==> config.mk <==
export PLATFORM = asap7
export DESIGN_NAME = motoro3_ramp_ctrl
export DESIGN_NICKNAME = d
export VERILOG_FILES = /design/src/rtl/motoro3_ramp_ctrl.sv
export SDC_FILE = /design/constraint.sdc
export NUM_CORES = 1
export LEC_CHECK = 0
export BUFFER_PORTS_ARGS = -buffer_cell BUFx2_ASAP7_75t_R
export CORE_ASPECT_RATIO = 1.5
export CORE_MARGIN = 2
export CORE_UTILIZATION = 39
export CORNER = BC
export DETAILED_ROUTE_END_ITERATION = 6
export HOLD_SLACK_MARGIN = 5.0
export SYNTH_ARGS = -nofsm -noshare
export SYNTH_HDL_FRONTEND = slang
export SYNTH_SLANG_ARGS = --single-unit
==> constraint.sdc <==
# times in ps, capacitances in fF
create_clock -name clk -period 480 [get_ports clk]
set_clock_uncertainty 10 [all_clocks]
set_input_delay 96 -clock clk [delete_from_list [all_inputs] [get_ports clk]]
set_output_delay 96 -clock clk [all_outputs]
set_load 10 [all_outputs]
==> src/rtl/motoro3_ramp_ctrl.sv <==
// motoro3_ramp_ctrl: soft-start / soft-stop sequencer for the three-phase driver.
// Turns a run/stop level and a target frequency into the bridge enable and a
// frequency set-point that moves in saturating steps once per ramp tick.
// Emergency stop forces the bridge off and latches a fault until the
// command source has also dropped its run request.
module motoro3_ramp_ctrl #(
   parameter int FREQ_W   = 16,
   parameter int STEP_W   = 8,
   parameter int TICK_DIV = 10000,
   parameter int FREQ_MIN = 10
) (
   input  logic              clk,
   input  logic              nRst,
   input  logic              cmdRun,
   input  logic [FREQ_W-1:0] cmdTarget,
   input  logic [STEP_W-1:0] rampStep,
   input  logic              estop,
   output logic              m3start,
   output logic [FREQ_W-1:0] m3freq,
   output logic              busy,
   output logic              atSpeed,
   output logic              fault
);

   localparam int                CNT_W    = $clog2(TICK_DIV);
   localparam logic [CNT_W-1:0]  CNT_LAST = CNT_W'(TICK_DIV - 1);
   localparam logic [FREQ_W-1:0] F_MIN    = FREQ_W'(FREQ_MIN);

   typedef enum logic [2:0] {
      ST_IDLE   = 3'd0,
      ST_START  = 3'd1,
      ST_RAMPUP = 3'd2,
      ST_RUN    = 3'd3,
      ST_RAMPDN = 3'd4,
      ST_FAULT  = 3'd5
   } state_t;

   // Add at FREQ_W+1 bits and clamp to full scale instead of wrapping.
   function automatic logic [FREQ_W-1:0] sat_add(input logic [FREQ_W-1:0] a,
                                                 input logic [FREQ_W:0]   b);
      logic [FREQ_W:0] w;
      w = {1'b0, a} + b;
      return w[FREQ_W] ? {FREQ_W{1'b1}} : w[FREQ_W-1:0];
   endfunction

   // Subtract at FREQ_W+1 bits and clamp to zero on borrow.
   function automatic logic [FREQ_W-1:0] sat_sub(input logic [FREQ_W-1:0] a,
                                                 input logic [FREQ_W:0]   b);
      logic [FREQ_W:0] w;
      w = {1'b0, a} - b;
      return w[FREQ_W] ? {FREQ_W{1'b0}} : w[FREQ_W-1:0];
   endfunction

   state_t              state_r, state_nxt_s;
   logic [FREQ_W-1:0]   freq_r, freq_nxt_s;
   logic [FREQ_W-1:0]   goal_r, goal_nxt_s;
   logic [CNT_W-1:0]    cnt_r;
   logic                cnt_clr_s;
   logic                tick_s;
   logic [FREQ_W:0]     step_s;
   logic [FREQ_W-1:0]   tgt_s;
   logic [FREQ_W-1:0]   up_val_s, dn_val_s;
   logic                up_land_s, dn_land_s;
   logic                stop_s;
   logic                start_nxt_s, busy_nxt_s, at_speed_nxt_s, fault_nxt_s;

   // A zero step would stall the ramp, so it is promoted to one.
   assign step_s    = (rampStep == {STEP_W{1'b0}}) ? {{FREQ_W{1'b0}}, 1'b1}
                                                   : (FREQ_W+1)'(rampStep);
   assign tgt_s     = (cmdTarget < F_MIN) ? F_MIN : cmdTarget;
   assign tick_s    = (cnt_r == CNT_LAST);
   assign up_val_s  = sat_add(freq_r, step_s);
   assign dn_val_s  = sat_sub(freq_r, step_s);
   assign up_land_s = (up_val_s >= goal_r);
   assign dn_land_s = (dn_val_s <= goal_r);
   // Ramp-down is a full stop (not a retarget) when running is no longer requested.
   assign stop_s    = !cmdRun && (goal_r == F_MIN);
   assign m3freq    = freq_r;

   // Ramp tick divider: free-running, restarted whenever START, RAMPDN or FAULT is entered.
   always_ff @(posedge clk or negedge nRst) begin
      if (!nRst) begin
         cnt_r <= {CNT_W{1'b0}};
      end else if (cnt_clr_s || tick_s) begin
         cnt_r <= {CNT_W{1'b0}};
      end else begin
         cnt_r <= cnt_r + CNT_W'(1);
      end
   end

   // State, set-point, goal and output registers.
   always_ff @(posedge clk or negedge nRst) begin
      if (!nRst) begin
         state_r <= ST_IDLE;
         freq_r  <= {FREQ_W{1'b0}};
         goal_r  <= {FREQ_W{1'b0}};
         m3start <= 1'b0;
         busy    <= 1'b0;
         atSpeed <= 1'b0;
         fault   <= 1'b0;
      end else begin
         state_r <= state_nxt_s;
         freq_r  <= freq_nxt_s;
         goal_r  <= goal_nxt_s;
         m3start <= start_nxt_s;
         busy    <= busy_nxt_s;
         atSpeed <= at_speed_nxt_s;
         fault   <= fault_nxt_s;
      end
   end

   // Next state and datapath; emergency stop overrides every other transition.
   always_comb begin
      state_nxt_s = state_r;
      freq_nxt_s  = freq_r;
      goal_nxt_s  = goal_r;
      if (estop) begin
         state_nxt_s = ST_FAULT;
         freq_nxt_s  = {FREQ_W{1'b0}};
      end else begin
         case (state_r)
            ST_IDLE: begin
               if (cmdRun && (cmdTarget >= F_MIN)) begin
                  state_nxt_s = ST_START;
                  freq_nxt_s  = F_MIN;
                  goal_nxt_s  = tgt_s;
               end else begin
                  freq_nxt_s  = {FREQ_W{1'b0}};
               end
            end
            ST_START: begin
               if (goal_r == F_MIN) begin
                  state_nxt_s = ST_RUN;
               end else begin
                  state_nxt_s = ST_RAMPUP;
               end
            end
            ST_RAMPUP: begin
               if (!tick_s) begin
                  state_nxt_s = ST_RAMPUP;
               end else if (!cmdRun) begin
                  goal_nxt_s  = F_MIN;
                  state_nxt_s = ST_RAMPDN;
               end else if (up_land_s) begin
                  freq_nxt_s  = goal_r;
                  state_nxt_s = ST_RUN;
               end else begin
                  freq_nxt_s  = up_val_s;
               end
            end
            ST_RUN: begin
               if (!tick_s) begin
                  state_nxt_s = ST_RUN;
               end else if (!cmdRun) begin
                  goal_nxt_s  = F_MIN;
                  state_nxt_s = ST_RAMPDN;
               end else if (tgt_s > freq_r) begin
                  goal_nxt_s  = tgt_s;
                  state_nxt_s = ST_RAMPUP;
               end else if (tgt_s < freq_r) begin
                  goal_nxt_s  = tgt_s;
                  state_nxt_s = ST_RAMPDN;
               end else begin
                  state_nxt_s = ST_RUN;
               end
            end
            ST_RAMPDN: begin
               // A stop first lands on FREQ_MIN and switches off on the following tick.
               if (!tick_s) begin
                  state_nxt_s = ST_RAMPDN;
               end else if (!dn_land_s) begin
                  freq_nxt_s  = dn_val_s;
               end else if (stop_s && (freq_r == goal_r)) begin
                  freq_nxt_s  = {FREQ_W{1'b0}};
                  state_nxt_s = ST_IDLE;
               end else if (stop_s) begin
                  freq_nxt_s  = goal_r;
                  state_nxt_s = ST_RAMPDN;
               end else begin
                  freq_nxt_s  = goal_r;
                  state_nxt_s = ST_RUN;
               end
            end
            ST_FAULT: begin
               freq_nxt_s = {FREQ_W{1'b0}};
               if (!cmdRun) begin
                  state_nxt_s = ST_IDLE;
               end else begin
                  state_nxt_s = ST_FAULT;
               end
            end
            default: begin
               state_nxt_s = ST_IDLE;
               freq_nxt_s  = {FREQ_W{1'b0}};
               goal_nxt_s  = {FREQ_W{1'b0}};
            end
         endcase
      end
   end

   // Tick divider restarts on entry into the states that begin a timed phase.
   assign cnt_clr_s = (state_nxt_s != state_r) &&
                      ((state_nxt_s == ST_START) || (state_nxt_s == ST_RAMPDN) ||
                       (state_nxt_s == ST_FAULT));

   // Status outputs decoded from the upcoming state, then registered.
   always_comb begin
      start_nxt_s    = 1'b0;
      busy_nxt_s     = 1'b1;
      at_speed_nxt_s = 1'b0;
      fault_nxt_s    = 1'b0;
      case (state_nxt_s)
         ST_IDLE:   busy_nxt_s     = 1'b0;
         ST_START:  start_nxt_s    = 1'b1;
         ST_RAMPUP: start_nxt_s    = 1'b1;
         ST_RUN: begin
            start_nxt_s    = 1'b1;
            at_speed_nxt_s = 1'b1;
         end
         ST_RAMPDN: start_nxt_s    = 1'b1;
         ST_FAULT:  fault_nxt_s    = 1'b1;
         default:   busy_nxt_s     = 1'b0;
      endcase
   end

endmodule
==> results.toml, run 1 <==
[clocking]
clock_sink_count = 53
cts_tree = "done"
max-clock-path-buffers = 2
ctsRootBufferMaster = "BUFx4_ASAP7_75t_R"
number_of_hold_buffers_added_after_cts = 0
cts.reportedPaths.clkPinSlew_ps = 23
insertion_delay_ps = 49
post-cts-setup-buffers = 0
number_of_h_tree_levels = 2
cts_made_buffers = 5
postCtsResizedCells = 0

[timing]
finalCriticalPeriod_ps = 473
final.setup.worst_slack_ps = 6.55
tightest_slew_ps = 205
slew-limit-headroom_pct = 36.0
timing.setup.tns_ps = 0
timing_hold_violations_final = 0
total_count_of_max_transition_violations_in_the_final_report = 0
number_of_endpoints_failing_setup_at_the_final_stage = 0
period_share_pct = 98.6
fmaxAchievable_mhz = 2110

[grt]
grt_remaining_overflow = 0
wire_length_of_the_first_global_routing_pass_mm = 4.67
grt_use_total_pct = 8.87
number_of_global_route_vias_before_repair = 8146
grt_start_max_net_pins = 54

[routing]
dr_wl_m4_um = 242
m3WireLength_mm = 1.79
initialDrtViolationCount = 145
drt-total-wl_mm = 3.22
routed_wire_length_per_instance_um = 2.69
routedLengthm2_mm = 1.10
ant_nets = 0
post_drt_via_cell_ratio = 7.88
route.vias.total = 9422
drt_pass1_iterations = 4
drc = 0

[yosys]
synth.top_cells.by_count = "AO21x1_ASAP7_75t_R (91), INVx1_ASAP7_75t_R (71), NAND2x1_ASAP7_75t_R (65)"
yosys_warnings = 1
synth_top_area_share_pct = 19.1
mean_syn_cell_area_um2 = 0.119
synthMostInstantiatedCell = "AO21x1_ASAP7_75t_R"
post_synth_main_area_contributors = "DFFASRHQNx1_ASAP7_75t_R (19%), AO21x1_ASAP7_75t_R (7.6%), XNOR2x2_ASAP7_75t_R (5.8%), NAND2x1_ASAP7_75t_R (5.4%), OA21x2_ASAP7_75t_R (4.5%)"
synth-seq-area-share_pct = 19.1
mappedNetlistArea_um2 = 105
synth_area_leader_cell = "DFFASRHQNx1_ASAP7_75t_R"
synth_flop_cell = "DFFASRHQNx1_ASAP7_75t_R"
synth-async-reset-ratio_pct = 100
post_synthesis_cell_type_count = 48
yosys_register_bits = 53
postSynthCellCount = 886

[finish]
number_of_diodes = 0
layout.nets = 1079
final_cell_count_no_fill = 1196
area_growth_syn_to_fin_pct = 16.3
drive_above_1_share_pct = 41.0

[placement]
port_buffers = 47
dpl.cell_count = 1186
place_hpwl_mm = 2.56
place_worst_setup_slack_ps = -44.5
gp_routability_congestion = 0.638

[critical_path]
reg2regPathDepth = 15
crit_slowest_cell = "OR4x1_ASAP7_75t_R"
cp_slowest_stage_delay_ps = 28
timing.critical_path.cells = "BUFx2 > OR4x1 > OA22x2 > FAx1 > INVx1 > MAJx2 > AO211x2 > AND2x4 > OA21x2 > AOI21x1 > XNOR2x2 > OR4x1 > OA33x2 > OAI22x1 > BUFx6f > NAND2x1 > OA211x2 > OR3x1 > OA211x2"
source_of_the_worst_register_to_register_timing_path = "m3freq[2]"
cp_num_cells = 19
crit_buf_inv = 3
critPathCaptureType = "register"
crit_path_start = "rampStep[6]"
worstSetupEndpoint = "m3freq[13]"
arrival_ps = 506
crit_family = "compound AO/OA/AOI/OAI gates"
r2r_setup_slack_ps = 13
startpoint_type = "input pin"
crit_required_ps = 513
worstPathMaxFanout = 10
critical_path_class = "input pin to register"
reg2reg_to = "cnt_r[9]"

[pwr]
vdd.ir_drop.worst_mv = 2.66
cellLeakagePower_uw = 0.0760
power_density_relative_to_cell_area_nw_per_um2 = 12400

[floorplanning]
io-pin-count = 48
die_w_um = 17.4
die_area_um2 = 420
core_area_um2 = 263
die_y_um = 24.1
rows = 73
initial_utilization_pct = 40.1

[worst_hold_path]
min_path_type = "register to register"

[status]
outcome = "complete, no violations"

[job]
drv.max_cap_violation_count = 0
placed cells by master, fill, tap and decap left out, types with 13 or more instances in the layout:
master                   instances
BUFx3_ASAP7_75t_R              117
AO21x1_ASAP7_75t_R              90
INVx1_ASAP7_75t_R               71
NAND2x1_ASAP7_75t_R             64
AND3x1_ASAP7_75t_R              53
DFFASRHQNx1_ASAP7_75t_R         53
TIEHIx1_ASAP7_75t_R             53
BUFx2_ASAP7_75t_R               47
OA21x2_ASAP7_75t_R              46
OR3x1_ASAP7_75t_R               42
XNOR2x2_ASAP7_75t_R             38
AND2x2_ASAP7_75t_R              34
OA211x2_ASAP7_75t_R             27
NOR2x1_ASAP7_75t_R              26
OR2x2_ASAP7_75t_R               26
XOR2x2_ASAP7_75t_R              22
OAI21x1_ASAP7_75t_R             22
AND4x1_ASAP7_75t_R              20
OR4x1_ASAP7_75t_R               18
MAJx2_ASAP7_75t_R               14
AOI211x1_ASAP7_75t_R            13
worst register-to-register path, delay by kind of cell, from the launching register on:
kind | cells | stage delay (ps)
and+or+nand+nor | 7 | 167
xor gates and xnor gates | 1 | 36
DFF | 1 | 69
AOI/OAI and AO/OA | 6 | 150
buffers and inverters | 1 | 22
state kept, by name, summed over array words and instances (netlist names):
name / flops
m3freq: 16
cnt_r: 14
goal_r: 16
atSpeed: 1
state_r: 3
fault: 1
m3start: 1
busy: 1
logic make-up (layout without fill, tap and decap cells):
logic type	after synthesis	in the layout	synth area share, %
AOI/OAI and AO/OA	292	293	32.6
adders and majority gates	16	16	2.13
xor gates and xnor gates	61	61	9.30
buffers and inverters	139	250	8.09
DFF	53	53	19.1
other	1	53	0.0415
and+or+nand+nor	324	324	28.8
layer usage:
layer	vias to the layer above	share of wire, %	GRT usage [%]
M1	3497	-	-
M2	5327	34	18.0
M3	539	56	20.8
M4	59	7.5	1.35
M5	0	2.7	2.16
M6	0	0	0
M7	-	0	0
cell type report:
class | count | area [um2]
clock buffers | 6 | 0.685
clock inverters | 2 | 0.160
fillers | 1481 | 140
inverters | 71 | 3.11
multi-input cells | 694 | 77.2
flip-flops and latches | 53 | 20.1
well taps | 146 | 4.26
tie cells | 53 | 2.32
repair buffers | 171 | 14.7
worst min path at each step:
stage | start | to | slack, ps | cells past startpoint
after global routing | cnt_r[3] | cnt_r[3] | 42 | 2
after CTS | cnt_r[2] | cnt_r[2] | 40 | 2
final | cnt_r[2] | cnt_r[2] | 40 | 2
after global placement | cnt_r[2] | cnt_r[2] | 39 | 2
after detailed placement | cnt_r[2] | cnt_r[2] | 39 | 2
after floorplan | cnt_r[2] | cnt_r[2] | 37 | 2
per-stage QoR:
step	power [uW]	utilization (%)	hold WS, ps	area, um2
global route	1570	46.6	41.7	123
detailed placement	1410	46.2	39.5	121
global placement	1410	46.2	38.7	121
CTS	1510	46.5	39.9	122
finish	1520	46.6	40.3	123
floorplan	1120	-	37.2	109
power breakdown:
part	switching, uW	total [uW]	internal, uW
Combinational	593	1230	634
Clock	61.5	98.7	37.2
Sequential	50.7	194	143
Total	705	1520	814
Note: power is estimated with default switching activity, not from simulation.
==> run 2, diff against run 1 <==
GPL_TIMING_DRIVEN = 0   (was default)
clock period = 510 ps   (was 480 ps; I/O delays follow)
==> run 2 against run 1 <==
Routed wire length rose by 0.12%. Count of clock-buffer cells in the layout fell by 1. Total power fell by 11%. Core utilization fell by 0.93 points. Cell area fell by 2.0%. Largest cell class unchanged. Largest power group unchanged.
==> results.toml, run 2 (synthesized netlist as in run 1, its figures left out) <==
[placement]
place_worst_setup_slack_ps = -73.7
dpl_cell_area_um2 = 116
port_buffers = 42
gp_routability_congestion = 0.614
place_hpwl_mm = 2.55

[finish]
final.fill_count = 1528
most-common-layout-cells = "BUFx2_ASAP7_75t_R (90), AO21x1_ASAP7_75t_R (90), INVx1_ASAP7_75t_R (71)"
number_of_diodes = 0
final_core_util_pct = 45.7
area_growth_syn_to_fin_pct = 13.9
drive_above_1_share_pct = 39.3
layout.nets = 1046
multi_input_area_um2 = 77.1
final_instance_area_um2 = 120
final-seq-area_um2 = 20.1

[critical_path]
crit_slowest_cell = "OA33x2_ASAP7_75t_R"
crit_family = "compound AO/OA/AOI/OAI gates"
critPathCaptureType = "register"
timing.critical_path.cells = "BUFx3 > BUFx6f > OR4x1 > OA22x2 > FAx1 > INVx1 > MAJx2 > AO211x2 > BUFx6f > AND2x4 > OA21x2 > AOI21x1 > XNOR2x2 > OR4x1 > OA33x2 > OAI22x1 > BUFx6f > BUFx4 > NAND2x1 > AO32x1 > OA211x2"
critical_path_class = "input pin to register"
crit_required_ps = 545
worstPathMaxFanout = 6
arrival_ps = 538
worst_path_most_repeated_cell = "BUFx6f_ASAP7_75t_R"
cp_slowest_stage_delay_ps = 27
startpoint_type = "input pin"
crit_buf_inv = 6

[job]
drv.max_cap_violation_count = 0

[routing]
initialDrtViolationCount = 283
drc = 0
drt-total-wl_mm = 3.22
drt_pass1_iterations = 4
route.vias.total = 9275
post_drt_via_cell_ratio = 7.98
routed_wire_length_per_instance_um = 2.77
ant_nets = 0

[grt]
grt_remaining_overflow = 0
grt_start_max_net_pins = 54
wire_length_of_the_first_global_routing_pass_mm = 4.70
grt_use_total_pct = 8.92
number_of_global_route_vias_before_repair = 8072

[floorplanning]
rows = 73
die_y_um = 24.1
io-pin-count = 48
die_area_um2 = 420
die_w_um = 17.4
core_area_um2 = 263
initial_utilization_pct = 40.1

[clocking]
max-clock-path-buffers = 2
number_of_h_tree_levels = 2
insertion_delay_ps = 51
cts.reportedPaths.clkPinSlew_ps = 26
ctsRootBufferMaster = "BUFx4_ASAP7_75t_R"
clock_sink_count = 53
cts_tree = "done"
cts_made_buffers = 5

[timing]
timing_hold_violations_final = 0
fmaxAchievable_mhz = 1990
total_count_of_max_transition_violations_in_the_final_report = 0
finalCriticalPeriod_ps = 503
timing.hold.ws_ps = 39.9
slew-limit-headroom_pct = 31.2
grt_setup_unrepaired = "no"
number_of_endpoints_failing_setup_at_the_final_stage = 0
final.setup.worst_slack_ps = 7.46
tightest_slew_ps = 220
period_share_pct = 98.5

[pwr]
vdd.ir_drop.worst_mv = 2.55
power_density_relative_to_cell_area_nw_per_um2 = 11200
power_uw = 1350
cellLeakagePower_uw = 0.0746

[status]
outcome = "complete, no violations"

[worst_hold_path]
min_path_type = "register to register"
==> run 2: changes by cell type in the layout (fill, tap and decap cells not counted), sizes merged <==
cell,delta
BUF,-33
AO211,-1
INV,+1
==> run 2: power by group <==
| part | leakage (uW) | switching (uW) | total (uW) | internal [uW] |
|---|---|---|---|---|
| clock network | 0.000625 | 64.2 | 93.3 | 29.1 |
| logic | 0.0684 | 578 | 1100 | 523 |
| registers | 0.00555 | 19.3 | 154 | 134 |
| total | 0.0746 | 661 | 1350 | 686 |
==> run 2: worst min-delay path: stages (launching register included) <==
cell and delay, ps:
DFFASRHQNx1_ASAP7_75t_R 45, NAND2x1_ASAP7_75t_R 7, AND3x2_ASAP7_75t_R 13
==> run 2: repair_timing <==
action                     CTS  global route
hold buffers                 0             0
gates resized for setup      5            12
setup endpoints to repair   30            25
setup buffers               13            15
pin swaps                   14            23
cloned                       1             2
==> run 2: stage by stage <==
stage                     setup TNS (ps)  instances
final                                  0       1163
after global routing                   0       1163
after CTS                         -0.125       1148
after detailed placement           -2084       1126
after global placement             -2046       1126
after floorplan                     -163        938
==> run 2: final cells by class <==
class / count / area share, %
clock buffer: 5 / 0.425
buffer: 66 / 5.21
multi-input combinational: 693 / 64.2
tie: 53 / 1.93
sequential: 53 / 16.7
inverter: 71 / 2.59
tap: 146 / 3.55
timing repair buffer: 73 / 5.10
clock inverter: 3 / 0.255
==> run 2: final timing paths <==
path                                   end  slack, ps        start  cells after the start
worst max-delay path             m3freq[4]          7  rampStep[6]                     21
worst min-delay path              cnt_r[3]         40     cnt_r[3]                      2
worst max register to register  m3freq[13]         22    m3freq[0]                     20
worst min register to register    cnt_r[3]         40     cnt_r[3]                      2
max in group asynchronous        m3freq[3]        370         nRst                      1
min in group asynchronous       state_r[0]         70         nRst                      1
==> run 2: routing by layer <==
| metal | GRT usage (%) | wire length, um |
|---|---|---|
| M5 | 1.94 | 88 |
| M2 | 17.4 | 1060 |
| M4 | 1.67 | 235 |
| M7 | 0 | 0 |
| M3 | 21.5 | 1840 |
| M6 | 0 | 0 |
==> run 3, diff against run 2 <==
CORE_UTILIZATION = 63   (was 39)
PLACE_DENSITY = 0.84   (was default)
==> run 3 against run 2 <==
Clock power decreased by 7.8%. Via count up 0.55%. Worst setup slack lost 2.3 ps. Routed wire length fell by 12%. Fmax fell by 0.45%. Sequential cell count unchanged. Non-clock buffer count fell by 4. Count of clock-buffer cells in the layout is 1 higher. Final cell count decreased by 2.9%. Critical path type unchanged. Largest power group unchanged.
==> results.toml, run 3 (synthesized netlist as in run 1, its figures left out) <==
[pwr]
power.switching_fraction_pct = 48.9
internal_power_component_uw = 668
power_uw = 1310
power_density_relative_to_cell_area_nw_per_um2 = 11000
cellLeakagePower_uw = 0.0737
netSwitchingPower_uw = 638
combPwrFrac_pct = 81.6
power.clock.fraction_pct = 6.6
seqPwrFrac_pct = 11.8
vdd.ir_drop.worst_mv = 4.01

[worst_hold_path]
hold-path-cell-count = 2
hold_start = "cnt_r[2]"
whs_endpoint = "cnt_r[2]"
min_path_type = "register to register"

[routing]
routedLengthm2_um = 839
post_drt_via_cell_ratio = 8.26
routed_wire_length_per_instance_um = 2.52
ant_nets = 0
drt_pass1_iterations = 4
topRoutingLayerUsed = "M5"
initialDrtViolationCount = 225
route.vias.total = 9326
drc = 0
dr_wl_m4_um = 300
drt-total-wl_mm = 2.84
m3WireLength_mm = 1.59

[clocking]
clock_sink_count = 53
max-clock-path-buffers = 2
cts.reportedPaths.clkPinSlew_ps = 24
number_of_hold_buffers_added_after_cts = 0
ctsRootBufferMaster = "BUFx4_ASAP7_75t_R"
cts_tree = "done"
insertion_delay_ps = 47
cts_made_buffers = 5
number_of_h_tree_levels = 2

[finish]
number_of_diodes = 0
final_instance_area_um2 = 119
area_growth_syn_to_fin_pct = 12.5
layout.nets = 1042
layout.cells.most_common = "BUFx2_ASAP7_75t_R"
final_core_util_pct = 72.3
most-common-layout-cells = "BUFx2_ASAP7_75t_R (94), AO21x1_ASAP7_75t_R (90), INVx1_ASAP7_75t_R (71)"
drive_above_1_share_pct = 39.0

[placement]
dpl_cell_area_um2 = 115
port_buffers = 42
place_hpwl_mm = 2.25
gp_routability_congestion = 0.628

[grt]
number_of_global_route_vias_before_repair = 8293
grt_remaining_overflow = 0
grt_start_max_net_pins = 54
grt_use_total_pct = 11.5
wire_length_of_the_first_global_routing_pass_mm = 4.27

[timing]
finalCriticalPeriod_ps = 505
number_of_endpoints_failing_setup_at_the_final_stage = 0
total_count_of_max_transition_violations_in_the_final_report = 0
tightest_slew_ps = 188
timing_hold_violations_final = 0
slew-limit-headroom_pct = 41.1
fmaxAchievable_mhz = 1980
period_share_pct = 99.0

[critical_path]
cp_slowest_stage_delay_ps = 35
worstPathMaxFanout = 6
crit_slowest_cell = "OR5x1_ASAP7_75t_R"
critPathCaptureType = "register"
critical_path_class = "input pin to register"
crit_required_ps = 533
reg2reg_to = "cnt_r[4]"
timing.critical_path.cells = "BUFx6f > BUFx6f > OR4x1 > OA21x2 > NOR2x1 > FAx1 > MAJx2 > AOI221x1 > OR2x2 > XNOR2x2 > OR5x1 > NAND2x1 > OA22x2 > AO22x2 > AO21x2 > AOI211x1 > BUFx3 > OAI21x1 > AO211x2 > BUFx6f > AND3x2"
source_of_the_worst_register_to_register_timing_path = "m3freq[1]"
arrival_ps = 528
r2r_setup_slack_ps = 10
startpoint_type = "input pin"
reg2regPathDepth = 17
worst_path_most_repeated_cell = "BUFx6f_ASAP7_75t_R"

[floorplanning]
die_area_um2 = 289
rows = 58
die_y_um = 19.8
die_w_um = 14.6
core_area_um2 = 164
io-pin-count = 48
initial_utilization_pct = 64.2

[job]
drv.max_cap_violation_count = 0

[status]
outcome = "complete, no violations"
==> run 3: layer usage <==
| metal | GRT usage, % | up-vias |
|---|---|---|
| M7 | 0 | - |
| M6 | 0 | 0 |
| M5 | 3.34 | 0 |
| M4 | 1.41 | 84 |
| M3 | 27.6 | 781 |
| M2 | 22.4 | 5042 |
| M1 | - | 3419 |
==> run 3: worst max-delay path, delay by kind of cell <==
family	cells	cell delay (ps)
AOI/OAI and AO/OA	8	154
xor gates and xnor gates	1	29
adders and majority gates	2	51
buffers and inverters	4	60
and+or+nand+nor	6	124
==> run 3: metrics by stage <==
stage / hold WS, ps / setup slack [ps] / TNS, ps / instances
6_report: 39.6 / 5.17 / 0 / 1129
5_1_grt: 41.1 / -0.826 / -1.44 / 1129
4_1_cts: 39.5 / 0.616 / 0 / 1116
3_5_place_dp: 38.6 / -67.1 / -1838 / 1096
3_3_place_gp: 38.4 / -67.1 / -1816 / 1096
2_1_floorplan: 37.2 / -16.6 / -163 / 938
==> run 3: how the worst max path moves through the flow <==
stage                            from         end  slack (ps)  cells past startpoint
after floorplan           rampStep[7]    cnt_r[7]         -17                     19
after global placement    rampStep[6]  m3freq[13]         -67                     22
after detailed placement  rampStep[6]  m3freq[13]         -67                     22
after CTS                 rampStep[6]  m3freq[13]         0.6                     22
after global routing      rampStep[1]    cnt_r[4]        -0.8                     21
final                     rampStep[1]    cnt_r[4]           5                     21
==> run 3: power by group through the flow <==
stage	logic [uW]	registers (uW)	clock network [uW]
after floorplan	891	155	0
after global placement	1000	158	0
after detailed placement	1010	158	0
after CTS	1030	155	86.1
after global routing	1090	156	89.2
final	1070	155	86.0
==> run 3: cell type report <==
type                            count  area (um2)
Clock buffer                        6       0.583
Timing Repair Buffer               68        5.45
Tie cell                           53        2.32
Sequential cell                    53        20.1
Multi-Input combinational cell    693        77.1
Inverter                           71        3.11
Buffer                             67        6.37
Clock inverter                      2       0.175
Tap cell                          116        3.38
Fill cell                         964        45.5
==> run 3: repair_timing <==
item                       CTS  global route
gates cloned                 1             2
setup endpoints to repair   26            25
setup buffers               11            12
pin swaps                   10            23
resized for setup            4             9
